`config.mk`:
```
export PLATFORM = ihp-sg13g2
export DESIGN_NAME = parity_stream_flat
export DESIGN_NICKNAME = d
export VERILOG_FILES = /design/src/rtl/parity_pkg.sv /design/src/rtl/parity_stream_if.sv /design/src/rtl/parity_calc.sv /design/src/rtl/parity_stream.sv /design/src/flat_wrapper.sv
export SDC_FILE = /design/constraint.sdc
export NUM_CORES = 1
export LEC_CHECK = 0
export BUFFER_PORTS_ARGS = -buffer_cell sg13g2_buf_2
export CAP_MARGIN = 20
export CORE_UTILIZATION = 55
export CTS_BUF_LIST = sg13g2_buf_4
export CTS_CLUSTER_SIZE = 5
export DETAILED_ROUTE_END_ITERATION = 10
export PLACE_DENSITY = 0.95
export SYNTH_ARGS = -nofsm -noshare
export SYNTH_HDL_FRONTEND = slang
export SYNTH_SLANG_ARGS = --single-unit
```
`constraint.sdc`:
```
create_clock -name clk -period 2.24 [get_ports clk]
set_clock_uncertainty 0.15 [all_clocks]
set_input_delay 0.224 -clock clk [delete_from_list [all_inputs] [get_ports clk]]
set_output_delay 0.224 -clock clk [all_outputs]
set_load 0.1 [all_outputs]
```
`src/rtl/parity_pkg.sv`:
```
// ============================================================================
// Module  : parity_pkg
// Purpose : Shared constants for the parity_stream block: parity mode
//           encodings, the frame bit index that carries parity, and the
//           depth of the generator frame FIFO.
// Ports   : none (package)
// Macros  : none
// Rev     : 1.0  initial release
// ============================================================================
`default_nettype none

package parity_pkg;

  // Parity mode encodings used by parity_odd / chk_odd
  localparam logic PAR_EVEN   = 1'b0;
  localparam logic PAR_ODD    = 1'b1;

  // Frame layout: parity in bit 0, payload above it
  localparam int   PARITY_BIT = 0;

  // Generator frame FIFO depth
  localparam int   FIFO_DEPTH = 2;

endpackage

`default_nettype wire

```
`src/rtl/parity_stream_if.sv`:
```
// ============================================================================
// Module  : parity_stream_if
// Purpose : Bundles the generator handshake, checker inputs and error
//           counter signals of parity_stream.
// Ports   : master - drives in_valid/in_data/parity_odd/out_ready,
//                    chk_valid/chk_frame/chk_odd, err_clr
//           slave  - drives in_ready, out_valid/out_frame, chk_err, err_cnt
// Macros  : none
// Rev     : 1.0  initial release
// ============================================================================
`default_nettype none

interface parity_stream_if #(
  parameter int WIDTH     = 8,
  parameter int ERR_CNT_W = 16
);

  // Generator input side
  logic                 in_valid;
  logic                 in_ready;
  logic [WIDTH-1:0]     in_data;
  logic                 parity_odd;

  // Generator output side
  logic                 out_valid;
  logic                 out_ready;
  logic [WIDTH:0]       out_frame;

  // Checker
  logic                 chk_valid;
  logic [WIDTH:0]       chk_frame;
  logic                 chk_odd;
  logic                 chk_err;

  // Error counter
  logic                 err_clr;
  logic [ERR_CNT_W-1:0] err_cnt;

  modport master (
    output in_valid, in_data, parity_odd, out_ready,
    output chk_valid, chk_frame, chk_odd, err_clr,
    input  in_ready, out_valid, out_frame, chk_err, err_cnt
  );

  modport slave (
    input  in_valid, in_data, parity_odd, out_ready,
    input  chk_valid, chk_frame, chk_odd, err_clr,
    output in_ready, out_valid, out_frame, chk_err, err_cnt
  );

endinterface

`default_nettype wire

```
`src/rtl/parity_calc.sv`:
```
// ============================================================================
// Module  : parity_calc
// Purpose : Combinational parity bit for a WIDTH-bit word. Even mode makes
//           the total ones-count of {data, parity} even, odd mode makes it
//           odd.
// Ports   : i_data   - payload word
//           i_odd    - 0 = even parity, 1 = odd parity
//           o_parity - parity bit to append
// Macros  : none
// Rev     : 1.0  initial release
// ============================================================================
`default_nettype none

module parity_calc
  import parity_pkg::*;
#(
  parameter int WIDTH = 8
) (
  input  wire logic [WIDTH-1:0] i_data,
  input  wire logic             i_odd,
  output logic                  o_parity
);

  assign o_parity = (i_odd == PAR_ODD) ? ~^i_data : ^i_data;

endmodule

`default_nettype wire

```
`src/rtl/parity_stream.sv`:
```
// ============================================================================
// Module  : parity_stream
// Purpose : Parity framing generator with a 2-entry output FIFO plus an
//           independent registered parity checker and optional saturating
//           error counter.
// Ports   : clk    - rising-edge clock
//           reset  - synchronous active-high reset
//           bus    - parity_stream_if.slave (generator in/out handshakes,
//                    checker frame input, chk_err, err_clr, err_cnt)
// Macros  : PARITY_ERR_CNT_EN - when defined, err_cnt counts detected
//           errors (saturating) and err_clr clears it; otherwise err_cnt
//           is tied to 0 and err_clr is ignored.
// Rev     : 1.0  initial release
// ============================================================================
`default_nettype none

module parity_stream
  import parity_pkg::*;
#(
  parameter int WIDTH     = 8,
  parameter int ERR_CNT_W = 16
) (
  input  wire logic      clk,
  input  wire logic      reset,
  parity_stream_if.slave bus
);

  localparam int c_FRAME_W = WIDTH + 1;

  // --------------------------------------------------------------------------
  // Generator: parity bit for the incoming word, sampled with the push so a
  // later parity_odd change never touches frames already buffered.
  // --------------------------------------------------------------------------
  logic                 w_gen_par;
  logic [c_FRAME_W-1:0] w_gen_frame;

  parity_calc #(.WIDTH(WIDTH)) u_gen_calc (
    .i_data   (bus.in_data),
    .i_odd    (bus.parity_odd),
    .o_parity (w_gen_par)
  );

  assign w_gen_frame = {bus.in_data, w_gen_par};

  // --------------------------------------------------------------------------
  // 2-entry frame FIFO. in_ready depends only on occupancy, so there is no
  // combinational path from out_ready to in_ready; a full FIFO therefore
  // takes one cycle after a pop to accept again.
  // --------------------------------------------------------------------------
  logic [c_FRAME_W-1:0] r_mem [FIFO_DEPTH];
  logic                 r_rd_ptr;
  logic                 r_wr_ptr;
  logic [1:0]           r_count;
  logic                 w_in_ready;
  logic                 w_out_valid;
  logic                 w_push;
  logic                 w_pop;

  assign w_in_ready  = (r_count < 2'(FIFO_DEPTH));
  assign w_out_valid = (r_count != 2'd0);
  assign w_push      = bus.in_valid & w_in_ready;
  assign w_pop       = w_out_valid & bus.out_ready;

  always_ff @(posedge clk) begin
    if (reset) begin
      r_rd_ptr <= 1'b0;
      r_wr_ptr <= 1'b0;
      r_count  <= 2'd0;
    end else begin
      if (w_push) r_wr_ptr <= ~r_wr_ptr;
      if (w_pop)  r_rd_ptr <= ~r_rd_ptr;
      case ({w_push, w_pop})
        2'b10:   r_count <= r_count + 2'd1;
        2'b01:   r_count <= r_count - 2'd1;
        default: r_count <= r_count;
      endcase
    end
  end

  // Storage needs no reset: the output is masked while the FIFO is empty.
  always_ff @(posedge clk) begin
    if (!reset && w_push) begin
      r_mem[r_wr_ptr] <= w_gen_frame;
    end
  end

  assign bus.in_ready  = w_in_ready;
  assign bus.out_valid = w_out_valid;
  assign bus.out_frame = w_out_valid ? r_mem[r_rd_ptr] : '0;

  // --------------------------------------------------------------------------
  // Checker: recompute the parity of the received payload in the requested
  // mode and compare with the received parity bit; result is registered.
  // --------------------------------------------------------------------------
  logic w_chk_par;
  logic w_chk_err_det;
  logic r_chk_err;

  parity_calc #(.WIDTH(WIDTH)) u_chk_calc (
    .i_data   (bus.chk_frame[WIDTH:PARITY_BIT+1]),
    .i_odd    (bus.chk_odd),
    .o_parity (w_chk_par)
  );

  assign w_chk_err_det = bus.chk_valid & (w_chk_par != bus.chk_frame[PARITY_BIT]);

  always_ff @(posedge clk) begin
    if (reset) begin
      r_chk_err <= 1'b0;
    end else begin
      r_chk_err <= w_chk_err_det;
    end
  end

  assign bus.chk_err = r_chk_err;

  // --------------------------------------------------------------------------
  // Error counter. It is updated on the same edge that raises chk_err, so
  // err_cnt already includes an error when its chk_err pulse is visible.
  // A clear coinciding with a detected error leaves a count of one.
  // --------------------------------------------------------------------------
`ifdef PARITY_ERR_CNT_EN
  logic [ERR_CNT_W-1:0] r_err_cnt;

  always_ff @(posedge clk) begin
    if (reset) begin
      r_err_cnt <= '0;
    end else if (bus.err_clr) begin
      r_err_cnt <= ERR_CNT_W'(w_chk_err_det);
    end else if (w_chk_err_det && (r_err_cnt != {ERR_CNT_W{1'b1}})) begin
      r_err_cnt <= r_err_cnt + 1'b1;
    end
  end

  assign bus.err_cnt = r_err_cnt;
`else
  logic w_unused_err_clr;

  assign w_unused_err_clr = bus.err_clr;
  assign bus.err_cnt      = '0;
`endif

endmodule

`default_nettype wire

```
`src/flat_wrapper.sv`:
```
// flat-port wrapper written by rule: the top's interface ports become plain ports
module parity_stream_flat import parity_pkg::*;
#(
  parameter int WIDTH     = 8,
  parameter int ERR_CNT_W = 16
)
  (clk, reset, bus_in_valid, bus_in_data, bus_parity_odd, bus_out_ready, bus_chk_valid, bus_chk_frame, bus_chk_odd, bus_err_clr, bus_in_ready, bus_out_valid, bus_out_frame, bus_chk_err, bus_err_cnt);
  parity_stream_if #(.WIDTH(WIDTH), .ERR_CNT_W(ERR_CNT_W)) bus_i ();
  input  wire logic clk;
  input  wire logic reset;
  input wire logic [$bits(bus_i.in_valid)-1:0] bus_in_valid;
  input wire logic [$bits(bus_i.in_data)-1:0] bus_in_data;
  input wire logic [$bits(bus_i.parity_odd)-1:0] bus_parity_odd;
  input wire logic [$bits(bus_i.out_ready)-1:0] bus_out_ready;
  input wire logic [$bits(bus_i.chk_valid)-1:0] bus_chk_valid;
  input wire logic [$bits(bus_i.chk_frame)-1:0] bus_chk_frame;
  input wire logic [$bits(bus_i.chk_odd)-1:0] bus_chk_odd;
  input wire logic [$bits(bus_i.err_clr)-1:0] bus_err_clr;
  output wire logic [$bits(bus_i.in_ready)-1:0] bus_in_ready;
  output wire logic [$bits(bus_i.out_valid)-1:0] bus_out_valid;
  output wire logic [$bits(bus_i.out_frame)-1:0] bus_out_frame;
  output wire logic [$bits(bus_i.chk_err)-1:0] bus_chk_err;
  output wire logic [$bits(bus_i.err_cnt)-1:0] bus_err_cnt;
  assign bus_i.in_valid = bus_in_valid;
  assign bus_i.in_data = bus_in_data;
  assign bus_i.parity_odd = bus_parity_odd;
  assign bus_i.out_ready = bus_out_ready;
  assign bus_i.chk_valid = bus_chk_valid;
  assign bus_i.chk_frame = bus_chk_frame;
  assign bus_i.chk_odd = bus_chk_odd;
  assign bus_i.err_clr = bus_err_clr;
  assign bus_in_ready = bus_i.in_ready;
  assign bus_out_valid = bus_i.out_valid;
  assign bus_out_frame = bus_i.out_frame;
  assign bus_chk_err = bus_i.chk_err;
  assign bus_err_cnt = bus_i.err_cnt;
  parity_stream #(.WIDTH(WIDTH), .ERR_CNT_W(ERR_CNT_W)) u_core (.clk(clk), .reset(reset), .bus(bus_i));
endmodule
```
## Yosys cells after proc, flatten, opt, wreduce, memory -nomap -nowiden

Memory sizes are Yosys's and may differ from the RTL's. A register that Yosys moved wholly into a read port is not among the register bits.
Cells that the tools add are included.

- Memories: 1
- Memory bits (writable): 18
- Bits of input ports: 25
- Register bits: 5
- Output and inout bits: 28

Memory list:

| memory | words | bits a word | read ports | clocked after Yosys merged registers in | wr ports | line | source |
|---|---|---|---|---|---|---|---|
| u_core.r_mem | 2 | 9 | 1 | 1 | 1 | parity_stream.sv:50 | `logic [c_FRAME_W-1:0] r_mem [FIFO_DEPTH];` |

- Add/subtract/negate cells: 2
- $lt $le $gt $ge: 1
- Bitwise operators: 5
- Equal/unequal tests: 3
- Reductions and logical operators: 8
- Multiplexer cells: 8

Operators by type and width:

| kind | count |
|---|---|
| $reduce_xnor 8->1 | 2 |
| $reduce_xor 8->1 | 2 |
| $mux 9 | 1 |
| $mux 1 | 6 |
| $pmux 2 s2 | 1 |
| $reduce_bool 2->1 | 2 |
| $and 1x1->1 | 3 |
| $add 2x1->2 const B | 1 |
| $eq 2x1->1 const B | 1 |
| $eq 2x2->1 const B | 1 |
| $lt 2x2->1 const B | 1 |
| $not 1->1 | 2 |
| $sub 2x1->2 const B | 1 |
| $logic_and 1x1->1 | 1 |
| $logic_not 1->1 | 1 |
| $ne 1x1->1 | 1 |

## Logic depth before layout (Yosys ltp)

Gate-level depths: netlist of the first run.

- Depth after elaboration: 5
- Mapped depth: 5
- Depth with buffers taken out: 5

## By module

From an unflattened synthesis of the first run, not the netlist that was laid out.

- Cells, all modules: 133
- Area, all modules: 2413.2 um^2

By module, submodules not included:

| module | times used | area each (um^2) | sequential area each (um^2) | cells each |
|---|---|---|---|---|
| parity_stream | 1 | 2180.9 | 1175.7 | 117 |
| parity_calc | 2 | 116.1 | 0.0 | 8 |

## Worst setup path after synthesis of the first run

No wires, ideal clock.

- Kind: register to output
- From: register with a tool-made name
- To: output port bus_out_frame[2]
- Data required time: 1866 ps
- Data arrival time: 1127 ps
- Cell stages (with the launch flop): 5
- Path slack: 739 ps
- Buffers on the path: 2
- Cell sequence: dfrbpq_1 > buf_1 > buf_1 > nand2_1 > a21oi_1

RTL lines:

| what | line | source |
|---|---|---|
| end: declaration | flat_wrapper.sv:21 | `output wire logic [$bits(bus_i.out_frame)-1:0] bus_out_frame;` |

==> results of run 1 <==
-- cells in the mapped netlist, drive strengths merged --
library cell	count	area, um2
dfrbpq	24	1180
buf	20	160
mux2	19	348
xnor2	16	232
a21oi	11	99.8
nand2	11	79.8
nand2b	9	81.6
nor2	6	47.2
inv	4	23.6
nor3	3	27.2
xor2	3	43.5
nor2b	2	18.1
o21ai	1	9.07
tiehi	1	7.26
tielo	1	7.26
-- registers in the layout (all words and copies together), names as in the netlist, named ones only --
register / flops
u_core.r_wr_ptr: 1
u_core.r_count: 2
u_core.r_rd_ptr: 1
u_core.r_mem: 18
u_core.bus.chk_err: 1
-- where the power goes --
part | internal, mW | switching (mW)
Combinational | 0.113 | 0.210
Clock | 0.0822 | 0.0864
Sequential | 0.716 | 0.0358
Total | 0.911 | 0.332
-- worst max-delay path: stages, from the launching register on --
cell             delay (ns)
sg13g2_dfrbpq_1        0.22
sg13g2_buf_1           0.17
sg13g2_buf_1           0.19
sg13g2_nand2_1         0.09
sg13g2_a21oi_1         0.08
sg13g2_buf_2           0.23
-- final timing paths --
path	from	endpoint	slack [ns]
worst min register to register	u_core.r_mem[0][2]	u_core.r_mem[0][2]	0.17
worst max register to register	u_core.r_count[1]	u_core.r_mem[1][8]	0.81
worst min-delay path	bus_chk_valid	u_core.bus.chk_err	0.03
worst max-delay path	flop	bus_out_frame[2]	0.68
-- cell families after synthesis --
group / Yosys count / share of synthesized area (%)
multiplexers: 19 / 14.8
buffers and inverters: 24 / 7.76
AND/OR/NAND/NOR: 31 / 10.8
AO/OA/AOI/OAI: 12 / 4.61
flip-flops: 24 / 49.8
XOR/XNOR: 19 / 11.7
other: 2 / 0.615
-- through the flow --
stage / area, um2 / hold WS [ns] / instances
3_5_place_dp: 2830 / 0.160 / 189
3_3_place_gp: 2830 / 0.159 / 189
5_1_grt: 2900 / 0.0355 / 194
2_1_floorplan: 2640 / 0.127 / 169
4_1_cts: 2900 / 0.0287 / 194
6_report: 2900 / 0.0343 / 194
-- routing by layer --
layer   vias up  track usage, %
Metal5        -               0
Metal3       20            9.75
Metal1      512               -
Metal2      412            17.6
Metal4        0               0
-- layout by cell type (no fill, tap or decap), drive strengths merged --
cell     n
nor3     3
xnor2   16
a21oi   11
mux2    19
inv      4
nor2b    2
o21ai    1
buf     45
nor2     6
nand2b   9
xor2     3
dfrbpq  24
nand2   11
tielo   16
tiehi   24
-- layout make-up --
cell class                      count  area, um2  share of cell area, %
Tie cell                           40        290                   10.0
Multi-Input combinational cell     81        987                   34.0
Inverter                            4       23.6                  0.813
Clock buffer                        5       72.6                   2.50
Sequential cell                    24       1180                   40.5
Timing Repair Buffer               40        354                   12.2
==> parameters.txt, run 1 <==
Parameter                              Value

Floorplanning
  Die height    ~100 um
  Starting utilization of the core area    60.2%
  Top-level I/O count    53
  Floorplan row count    16
  Total number of tap cells    0
  Core outline area    ~3900 um2
  X dimension of the die    101 um
  Die Outline Area    ~10000 um2

Pwr
  Power density normalized to cell area    approximately 430 nW/um2
  Leakage power summed over all cells    81.8 nW
  Overall power of the completed layout    roughly 1.2 mW
  Largest vdd supply drop    0.00595 V

Synth
  Sequential share of the synthesized area    approximately 50%
  Synthesis warning total    1
  Post-synth cell types    19
  Synth Instances    approximately 130
  Register bit count reported by yosys    24
  Synth Area per Inst    18.0 um2
  Synth Cell Area    2360 um2

STA
  Remaining max-slew budget at the tightest pin    between 80 and 90%
  Final setup violation count    0
  Share of the clock period used by the worst path    between 60% and 70%
  Final hold violations    0
  Pins over their fanout limit    0
  Max Clk Rate    around 640 MHz
  Final max-slew violation count    0
  Slew at the pin with the worst max-slew slack    around 0.35 ns
  Total negative setup slack    0 ns
  Final worst slack    between 0.6 and 0.7 ns
  Shortest period the worst path allows    roughly 1.6 ns
  Setup repair after global routing missed its margin    false

Place
  Port buffer count    35
  Global placer's final weighted congestion    between 0.5 and 0.6
  DP Wirelength    about 3600 um
  Post-place setup slack    just under 0.8 ns

Global routing
  Vias in the first global route    about 1000
  Initial antenna violation count    0
  First-pass GRT wire length    roughly 6800 um
  Largest net degree at the start of global routing    9
  Overall fraction of global-route tracks in use    roughly 6.6%
  Global-route congestion overflow total    0

Setup path
  Arrival time at the worst endpoint    1.18 ns
  Largest fanout on the critical path    8
  Critical Path Sink Type    primary output
  Required arrival time at the worst endpoint    between 1.5 and 2 ns
  Category of the worst setup path launch point    flop
  CP Class    flop to primary output
  Cells on worst reg2reg path    5

Cells and area
  Post-layout utilization of the core    approximately 74%
  P&R area growth vs syn    23.0%
  Antenna diodes    0
  Count of nets after finishing    between 200 and 250
  Fraction of layout cells with a size suffix above 1    between 20% and 30%
  Number of fillers in the final layout    170

Clocking
  Max Root-Sink Buffers    2
  Gates resized, CTS repair    0
  Num CTS Buffers    5
  Number of clock sinks    24
  Buffer cell driving the clock tree root    sg13g2_buf_4
  Post-CTS setup buffers    0
  H-tree Lvls    2
  Worst-skew pair later-pin latency    0.19 ns
  Post-CTS Hold Buffers    0
  CTS tree    built
  Clk slew on worst S/H paths    about 0.04 ns

Route
  Remaining number of nets flagged by the antenna check after routing    0
  Via total after detailed routing    approximately 940
  WL Metal4    between 80 and 90 um
  Detailed Route Iter0 Violations    just under 60
  Top routing layer in use    Metal4
  Routed Metal3 length    about 1900 um
  Post-Route WL    between 4000 and 5000 um
  Number of design rule violations left after detail routing    0
  WL per Instance    between 20 and 25 um
  Via-to-Cell Ratio    a little under 5
  Detailed-routing wirelength on Metal2    between 2000 and 2500 um
  Detailed-routing iteration count for the pre-antenna-repair pass    4

Run status
  Outcome    finished, final reports clean

Min path
  Hold Path Depth    3
  Min-Delay Path Class    primary input to flop

Flow run
  Number of maximum-capacitance violations    0
Note: power is estimated with default switching activity, not from simulation.
==> run 2, diff against run 1 <==
--- a/config.mk
+++ b/config.mk
@@ -7,11 +7,11 @@
 export LEC_CHECK = 0
 export BUFFER_PORTS_ARGS = -buffer_cell sg13g2_buf_2
 export CAP_MARGIN = 20
-export CORE_UTILIZATION = 55
+export CORE_UTILIZATION = 51
 export CTS_BUF_LIST = sg13g2_buf_4
 export CTS_CLUSTER_SIZE = 5
 export DETAILED_ROUTE_END_ITERATION = 10
-export PLACE_DENSITY = 0.95
+export PLACE_DENSITY = 0.91
 export SYNTH_ARGS = -nofsm -noshare
 export SYNTH_HDL_FRONTEND = slang
 export SYNTH_SLANG_ARGS = --single-unit
==> constraint.sdc (replaced) <==
create_clock -name clk -period 1.6 [get_ports clk]
set_clock_uncertainty 0.15 [all_clocks]
set_input_delay 0.16 -clock clk [delete_from_list [all_inputs] [get_ports clk]]
set_output_delay 0.16 -clock clk [all_outputs]
set_load 0.1 [all_outputs]
==> parameters.txt, run 2 (synthesized netlist as in run 1, its figures left out) <==
Parameter                              Value

Pwr
  Largest vdd supply drop    0.00474 V (-20%)
  Power density normalized to cell area    592 nW/um2 (+38%)
  Leakage power summed over all cells    104 nW (+27%)

STA
  Remaining max-slew budget at the tightest pin    91.2% (+5.1 points)
  WHS    0.00971 ns (-0.0245 ns)
  Max Clk Rate    between 700 and 800 MHz
  Total negative setup slack    0 ns (unchanged)
  Shortest period the worst path allows    about 1.3 ns
  Pins over their fanout limit    0 (unchanged)
  Slew at the pin with the worst max-slew slack    0.219 ns (-0.127 ns)
  Final worst slack    0.283 ns (-0.401 ns)
  Final max-slew violation count    0 (unchanged)
  Share of the clock period used by the worst path    between 80% and 90%
  Setup repair after global routing missed its margin    false
  Final setup violation count    0 (unchanged)
  Final hold violations    0 (unchanged)

Route
  Detailed Route Iter0 Violations    59 (unchanged)
  Via total after detailed routing    945 (+0.11%)
  Detailed-routing iteration count for the pre-antenna-repair pass    3 (-1)
  Post-Route WL    4290 um (-0.86%)
  Number of design rule violations left after detail routing    0 (unchanged)
  Remaining number of nets flagged by the antenna check after routing    0 (unchanged)
  Via-to-Cell Ratio    4.77 (-1.9%)
  WL per Instance    21.7 um (-2.9%)

Clocking
  Number of clock sinks    24 (unchanged)
  H-tree Lvls    2 (unchanged)
  Worst-skew pair later-pin latency    0.19 ns (about the same)
  Num CTS Buffers    5 (unchanged)
  Buffer cell driving the clock tree root    sg13g2_buf_4
  CTS tree    built
  Clk slew on worst S/H paths    0.05 ns (about the same)
  Max Root-Sink Buffers    2 (unchanged)
  Post-CTS setup buffers    0 (unchanged)

Setup path
  Critical Path Sink Type    primary output
  Maximum single-stage delay on the critical path    0.24 ns (about the same)
  CP Class    flop to primary output
  Max stage delay cell, worst path    sg13g2_dfrbpq_1
  Required arrival time at the worst endpoint    1.29 ns (-0.58 ns)
  Arrival time at the worst endpoint    1.01 ns (-0.17 ns)
  Largest fanout on the critical path    8 (unchanged)
  Critical path cell sequence    buf_1 -> nand2_1 -> a21oi_1 -> buf_2
  Category of the worst setup path launch point    flop
  Buffers plus inverters on the worst setup path    2 (-1)
  CP delay by family, top    buffers and inverters

Cells and area
  Number of fillers in the final layout    211 (+24%)
  Number of flip-flops in the largest register    18 (unchanged)
  Fraction of layout cells with a size suffix above 1    22.2% (-0.46 points)
  Post-layout utilization of the core    67.8% (-6.2 points)
  Top Registers    u_core.r_mem: 18 flops, u_core.r_count: 2 flops
  Count of nets after finishing    225 (+1.8%)
  P&R area growth vs syn    25.0%
  Final cell count without fillers    198 (+2.1%)
  Antenna diodes    0 (unchanged)
  Leading cell type in the layout, fill and taps excluded    sg13g2_buf_2
  Commonest cells after routing, fill and taps aside    sg13g2_buf_2, sg13g2_dfrbpq_1, sg13g2_tiehi
  Top register by number of flip-flops    u_core.r_mem

Floorplanning
  Die Outline Area    10600 um2 (+5.1%)
  Total number of tap cells    0 (unchanged)
  Top-level I/O count    53 (unchanged)
  Starting utilization of the core area    54.3% (-6.0 points)
  Floorplan row count    17 (+1)
  Die height    103 um (+2.5%)
  X dimension of the die    103 um (+2.5%)
  Core outline area    4350 um2 (+11%)

Place
  Global placer's final weighted congestion    0.583 (+4.6%)
  Port buffer count    35 (unchanged)
  Placed cell count    191 (+1.1%)
  Post-place setup slack    0.421 ns (-0.366 ns)
  DP Wirelength    3520 um (-2.4%)

Flow run
  Number of maximum-capacitance violations    0 (unchanged)

Global routing
  Initial antenna violation count    0 (unchanged)
  GR Layer Usage Metal2    15.5% (-2.1 points)
  Vias in the first global route    1098 (+4.7%)
  Metal4 usage    0% (unchanged)
  Most Used Layer, Global Route    Metal2
  Overall fraction of global-route tracks in use    6.20% (-0.40 points)
  Global-route congestion overflow total    0 (unchanged)
  Largest net degree at the start of global routing    9 (unchanged)
  First-pass GRT wire length    7010 um (+3.6%)
  Metal3 track demand over resource in global routing    9.98% (+0.23 points)

Run status
  Outcome    finished, final reports clean

Min path
  Min-Delay Path Class    primary input to flop
## run 2: layer usage
metal	part of all wire, %	wire, um
Metal2	52	2230
Metal3	47	2000
Metal4	1.4	60
Metal5	0	0
## run 2: final timing paths
| path | to | depth (start not counted) | start | slack (ns) |
|---|---|---|---|---|
| max | bus_out_frame[5] | 4 | flop | 0.28 |
| min | u_core.r_count[1] | 3 | bus_in_valid | 0.01 |
| max reg2reg | u_core.r_mem[1][8] | 5 | u_core.r_count[1] | 0.41 |
| min reg2reg | u_core.r_mem[1][5] | 1 | u_core.r_mem[1][5] | 0.17 |
## run 2: tightest hold or removal path, cell delays in order
cell            delay [ns]
sg13g2_buf_2          0.07
sg13g2_a21oi_1        0.07
sg13g2_nor2_1         0.03
## run 2: power by group
| part | total, mW | switching, mW | internal (mW) |
|---|---|---|---|
| Combinational | 0.453 | 0.291 | 0.161 |
| Sequential | 1.05 | 0.0484 | 1.00 |
| Clock | 0.243 | 0.128 | 0.115 |
## run 2: final cells by class
type / count / area (um2) / share of cell area [%]
Sequential cell: 24 / 1180 / 39.9
Inverter: 4 / 23.6 / 0.800
Clock buffer: 5 / 72.6 / 2.46
Timing Repair Buffer: 44 / 401 / 13.6
Tie cell: 40 / 290 / 9.84
Multi-Input combinational cell: 81 / 987 / 33.5
## run 2: what timing repair did
item	in CTS	in global routing
hold buffers	2	0
setup endpoints to repair	0	0
endpoints found under the hold margin	4	0
resized for setup	0	0
## run 2: per-stage QoR
step           power, mW  instance area [um2]
2_1_floorplan       1.42                 2640
3_3_place_gp        1.49                 2840
3_5_place_dp        1.51                 2840
4_1_cts             1.75                 2950
5_1_grt             1.83                 2950
6_report            1.75                 2950
==> run 3, diff against run 2 <==
--- a/config.mk
+++ b/config.mk
@@ -5,13 +5,14 @@
 export SDC_FILE = /design/constraint.sdc
 export NUM_CORES = 1
 export LEC_CHECK = 0
+export ABC_AREA = 1
 export BUFFER_PORTS_ARGS = -buffer_cell sg13g2_buf_2
 export CAP_MARGIN = 20
-export CORE_UTILIZATION = 51
+export CORE_UTILIZATION = 52
 export CTS_BUF_LIST = sg13g2_buf_4
 export CTS_CLUSTER_SIZE = 5
 export DETAILED_ROUTE_END_ITERATION = 10
-export PLACE_DENSITY = 0.91
+export PLACE_DENSITY = 0.92
 export SYNTH_ARGS = -nofsm -noshare
 export SYNTH_HDL_FRONTEND = slang
 export SYNTH_SLANG_ARGS = --single-unit
==> constraint.sdc (replaced) <==
create_clock -name clk -period 1.3 [get_ports clk]
set_clock_uncertainty 0.15 [all_clocks]
set_input_delay 0.13 -clock clk [delete_from_list [all_inputs] [get_ports clk]]
set_output_delay 0.13 -clock clk [all_outputs]
set_load 0.1 [all_outputs]
==> parameters.txt, run 3 <==
Parameter                              Value

Run status
  Outcome    finished, final reports clean

Synth
  Sequential share of the synthesized area    47.7% (-2.1 points)
  Cell types occupying the most area after synthesis    sg13g2_dfrbpq_1, sg13g2_o21ai_1, sg13g2_xnor2_1, sg13g2_nand2_1, sg13g2_buf_1
  Synthesis warning total    1 (unchanged)
  Top-area cell type share of the netlist area    47.7% (-2.1 points)
  Dominant cell by count in the synthesized netlist    sg13g2_dfrbpq_1
  Synth Instances    164 (+25%)
  Synth Cell Area    2470 um2 (+4.5%)
  Dominant combinational cell family by area after synthesis    compound AO/OA/AOI/OAI gates
  Commonest cells in the netlist    sg13g2_dfrbpq_1, sg13g2_o21ai_1, sg13g2_nand2_1
  Synthesized-area fraction occupied by and/or/nand/nor cells    13.0% (+2.2 points)
  Yosys top cell by area    sg13g2_dfrbpq_1
  Ys flop type    sg13g2_dfrbpq_1
  Register bit count reported by yosys    24 (unchanged)
  Synth Area per Inst    15.0 um2 (-17%)
  Post-synthesis xor/xnor area fraction    8.83% (-2.9 points)
  Proportion of synthesized area in mux cells    2.43% (-12 points)
  Post-synth cell types    22 (+3)
  Complex-gate fraction of the synthesized area    15.6% (+11 points)

Cells and area
  Commonest cells after routing, fill and taps aside    sg13g2_buf_2, sg13g2_tiehi, sg13g2_o21ai_1, sg13g2_dfrbpq_1, sg13g2_nand2_1
  Top Registers    u_core.r_mem: 18 flops, u_core.r_count: 2 flops
  Antenna diodes    0 (unchanged)
  Number of flip-flops in the largest register    18 (unchanged)
  Count of nets after finishing    273 (+21%)
  Top register by number of flip-flops    u_core.r_mem
  P&R area growth vs syn    39.7%
  Leading cell type in the layout, fill and taps excluded    sg13g2_buf_2
  Fraction of layout cells with a size suffix above 1    30.5% (+8.3 points)

Floorplanning
  Total number of tap cells    0 (unchanged)
  Die height    104 um (+0.80%)
  Top-level I/O count    53 (unchanged)
  Die Outline Area    10800 um2 (+1.6%)
  X dimension of the die    104 um (+0.80%)
  Starting utilization of the core area    56.3% (+2.0 points)
  Core outline area    4380 um2 (+0.71%)
  Floorplan row count    17 (unchanged)

Route
  Routed Metal3 length    1800 um (-9.7%)
  Number of design rule violations left after detail routing    0 (unchanged)
  Remaining number of nets flagged by the antenna check after routing    0 (unchanged)
  WL per Instance    19.5 um (-10%)
  Detailed-routing iteration count for the pre-antenna-repair pass    4 (+1)
  WL Metal4    154 um (+160%)
  Detailed-routing wirelength on Metal2    2830 um (+27%)
  Post-Route WL    4790 um (+12%)
  Via-to-Cell Ratio    4.62 (-3.2%)
  Detailed Route Iter0 Violations    45 (-24%)
  Via total after detailed routing    1137 (+20%)

Global routing
  Vias in the first global route    1146 (+4.4%)
  Metal3 track demand over resource in global routing    8.38% (-1.6 points)
  Most Used Layer, Global Route    Metal2
  Global-route congestion overflow total    0 (unchanged)
  First-pass GRT wire length    7440 um (+6.1%)
  GR Layer Usage Metal2    19.0% (+3.4 points)
  Metal4 usage    0% (unchanged)
  Overall fraction of global-route tracks in use    6.48% (+0.28 points)
  Initial antenna violation count    0 (unchanged)
  Largest net degree at the start of global routing    9 (unchanged)

Clocking
  Worst-skew pair later-pin latency    0.19 ns (about the same)
  CTS tree    built
  Num CTS Buffers    5 (unchanged)
  Number of clock sinks    24 (unchanged)
  H-tree Lvls    2 (unchanged)
  Max Root-Sink Buffers    2 (unchanged)
  Clk slew on worst S/H paths    0.04 ns (about the same)
  Buffer cell driving the clock tree root    sg13g2_buf_4

Pwr
  Overall power of the completed layout    2.28 mW (+30%)
  Largest vdd supply drop    0.00518 V (+9.4%)
  Leakage power summed over all cells    87.4 nW (-16%)
  Power density normalized to cell area    661 nW/um2 (+12%)

Setup path
  CP delay by family, top    buffers and inverters
  Max stage delay cell, worst path    sg13g2_dlygate4sd3_1
  Maximum single-stage delay on the critical path    0.36 ns (+0.12 ns)
  CP Class    primary input to flop
  Cells on worst reg2reg path    6 (+1)
  Cell count along the critical path    6 (+2)
  Category of the worst setup path launch point    primary input
  Buffers plus inverters on the worst setup path    3 (+1)
  Arrival time at the worst endpoint    1.17 ns (+0.16 ns)
  Required arrival time at the worst endpoint    1.22 ns (-0.07 ns)
  Critical Path Sink Type    flop
  Largest fanout on the critical path    8 (unchanged)
  Critical path cell sequence    dlygate4sd3_1 -> buf_2 -> nor3_2 -> buf_4 -> nor2_2 -> a21oi_2

STA
  Final hold violations    0 (unchanged)
  Remaining max-slew budget at the tightest pin    88.5% (-2.7 points)
  Share of the clock period used by the worst path    between 90% and 100%
  Final max-slew violation count    0 (unchanged)
  Max Clk Rate    ~800 MHz
  Slew at the pin with the worst max-slew slack    0.287 ns (+0.0680 ns)
  Pins over their fanout limit    0 (unchanged)
  Shortest period the worst path allows    1.25 ns
  Total negative setup slack    0 ns (unchanged)
  Final setup violation count    0 (unchanged)

Min path
  Min-Delay Path Class    primary input to flop
  Hold Path Depth    4 (+1)

Place
  DP Wirelength    3590 um (+2.0%)
  Port buffer count    35 (unchanged)
  Global placer's final weighted congestion    0.534 (-8.5%)

Flow run
  Number of maximum-capacitance violations    0 (unchanged)
## run 3: cell types whose count changed after synthesis, moves of 3 or more
| cell | change |
|---|---|
| sg13g2_a21oi_1 | +3 |
| sg13g2_nand2_1 | +10 |
| sg13g2_xnor2_1 | -4 |
| sg13g2_nand3_1 | +3 |
| sg13g2_inv_1 | +17 |
| sg13g2_nor2_2 | +4 |
| sg13g2_o21ai_1 | +21 |
| sg13g2_mux2_1 | -17 |
| sg13g2_a21oi_2 | +4 |
| sg13g2_nand2b_1 | -8 |
## run 3: worst paths after layout
kind,from,to,slack (ns)
setup / recovery,reset,u_core.r_mem[0][3],0.05
hold / removal,bus_in_valid,u_core.r_mem[1][0],0.10
hold reg to reg,u_core.r_rd_ptr,flop,0.15
setup reg to reg,u_core.r_count[1],u_core.r_mem[0][3],0.12
## run 3: cell type report
class / count / area (um2)
clock buffer: 5 / 72.6
sequential: 24 / 1180
multi-input combinational: 96 / 1030
tie: 40 / 290
timing repair buffer: 59 / 737
fill: 181 / 934
inverter: 22 / 132
## run 3: logic make-up after synthesis
| logic type | after synthesis |
|---|---|
| AO/OA/AOI/OAI | 40 |
| XOR/XNOR | 15 |
| buffers and inverters | 42 |
| flip-flops | 24 |
| multiplexers | 3 |
| other | 2 |
| AND/OR/NAND/NOR | 38 |
## run 3: worst reg2reg max path, stage by stage (launching register included)
cell             delay, ns
sg13g2_dfrbpq_2       0.21
sg13g2_inv_4          0.03
sg13g2_nand2_2        0.09
sg13g2_nor3_2         0.26
sg13g2_buf_4          0.23
sg13g2_nor2_2         0.05
sg13g2_a21oi_2        0.05
## run 3: power by group
group | internal, mW | switching [mW]
sequential | 1.20 | 0.0490
combinational | 0.240 | 0.501
clock | 0.142 | 0.147
total | 1.58 | 0.697
## run 3: routing by layer
layer / vias to the layer above / part of all wire, %
Metal1: 654 / -
Metal2: 464 / 59
Metal3: 19 / 38
Metal4: 0 / 3.2
Metal5: - / 0
## run 3: timing repair
action,CTS,global route
pin swaps,0,1
setup buffers,0,4
gates resized for setup,4,4
endpoints found under the setup margin,2,10
hold endpoints to repair,15,0
gates cloned,0,0
hold buffers,12,0
## run 3: per-stage QoR
stage | utilization, % | setup WS, ns | cells | cell area, um2 | hold WS, ns
4_1_cts | 77.3 | 0.00290 | 242 | 3390 | 0.0975
5_1_grt | 78.7 | -0.00289 | 246 | 3450 | 0.101
2_1_floorplan | - | 0.0155 | 202 | 2790 | 0.0697
3_3_place_gp | 70.5 | 0.147 | 225 | 3090 | 0.117
6_report | 78.7 | 0.0500 | 246 | 3450 | 0.104
3_5_place_dp | 70.5 | 0.110 | 225 | 3090 | 0.131
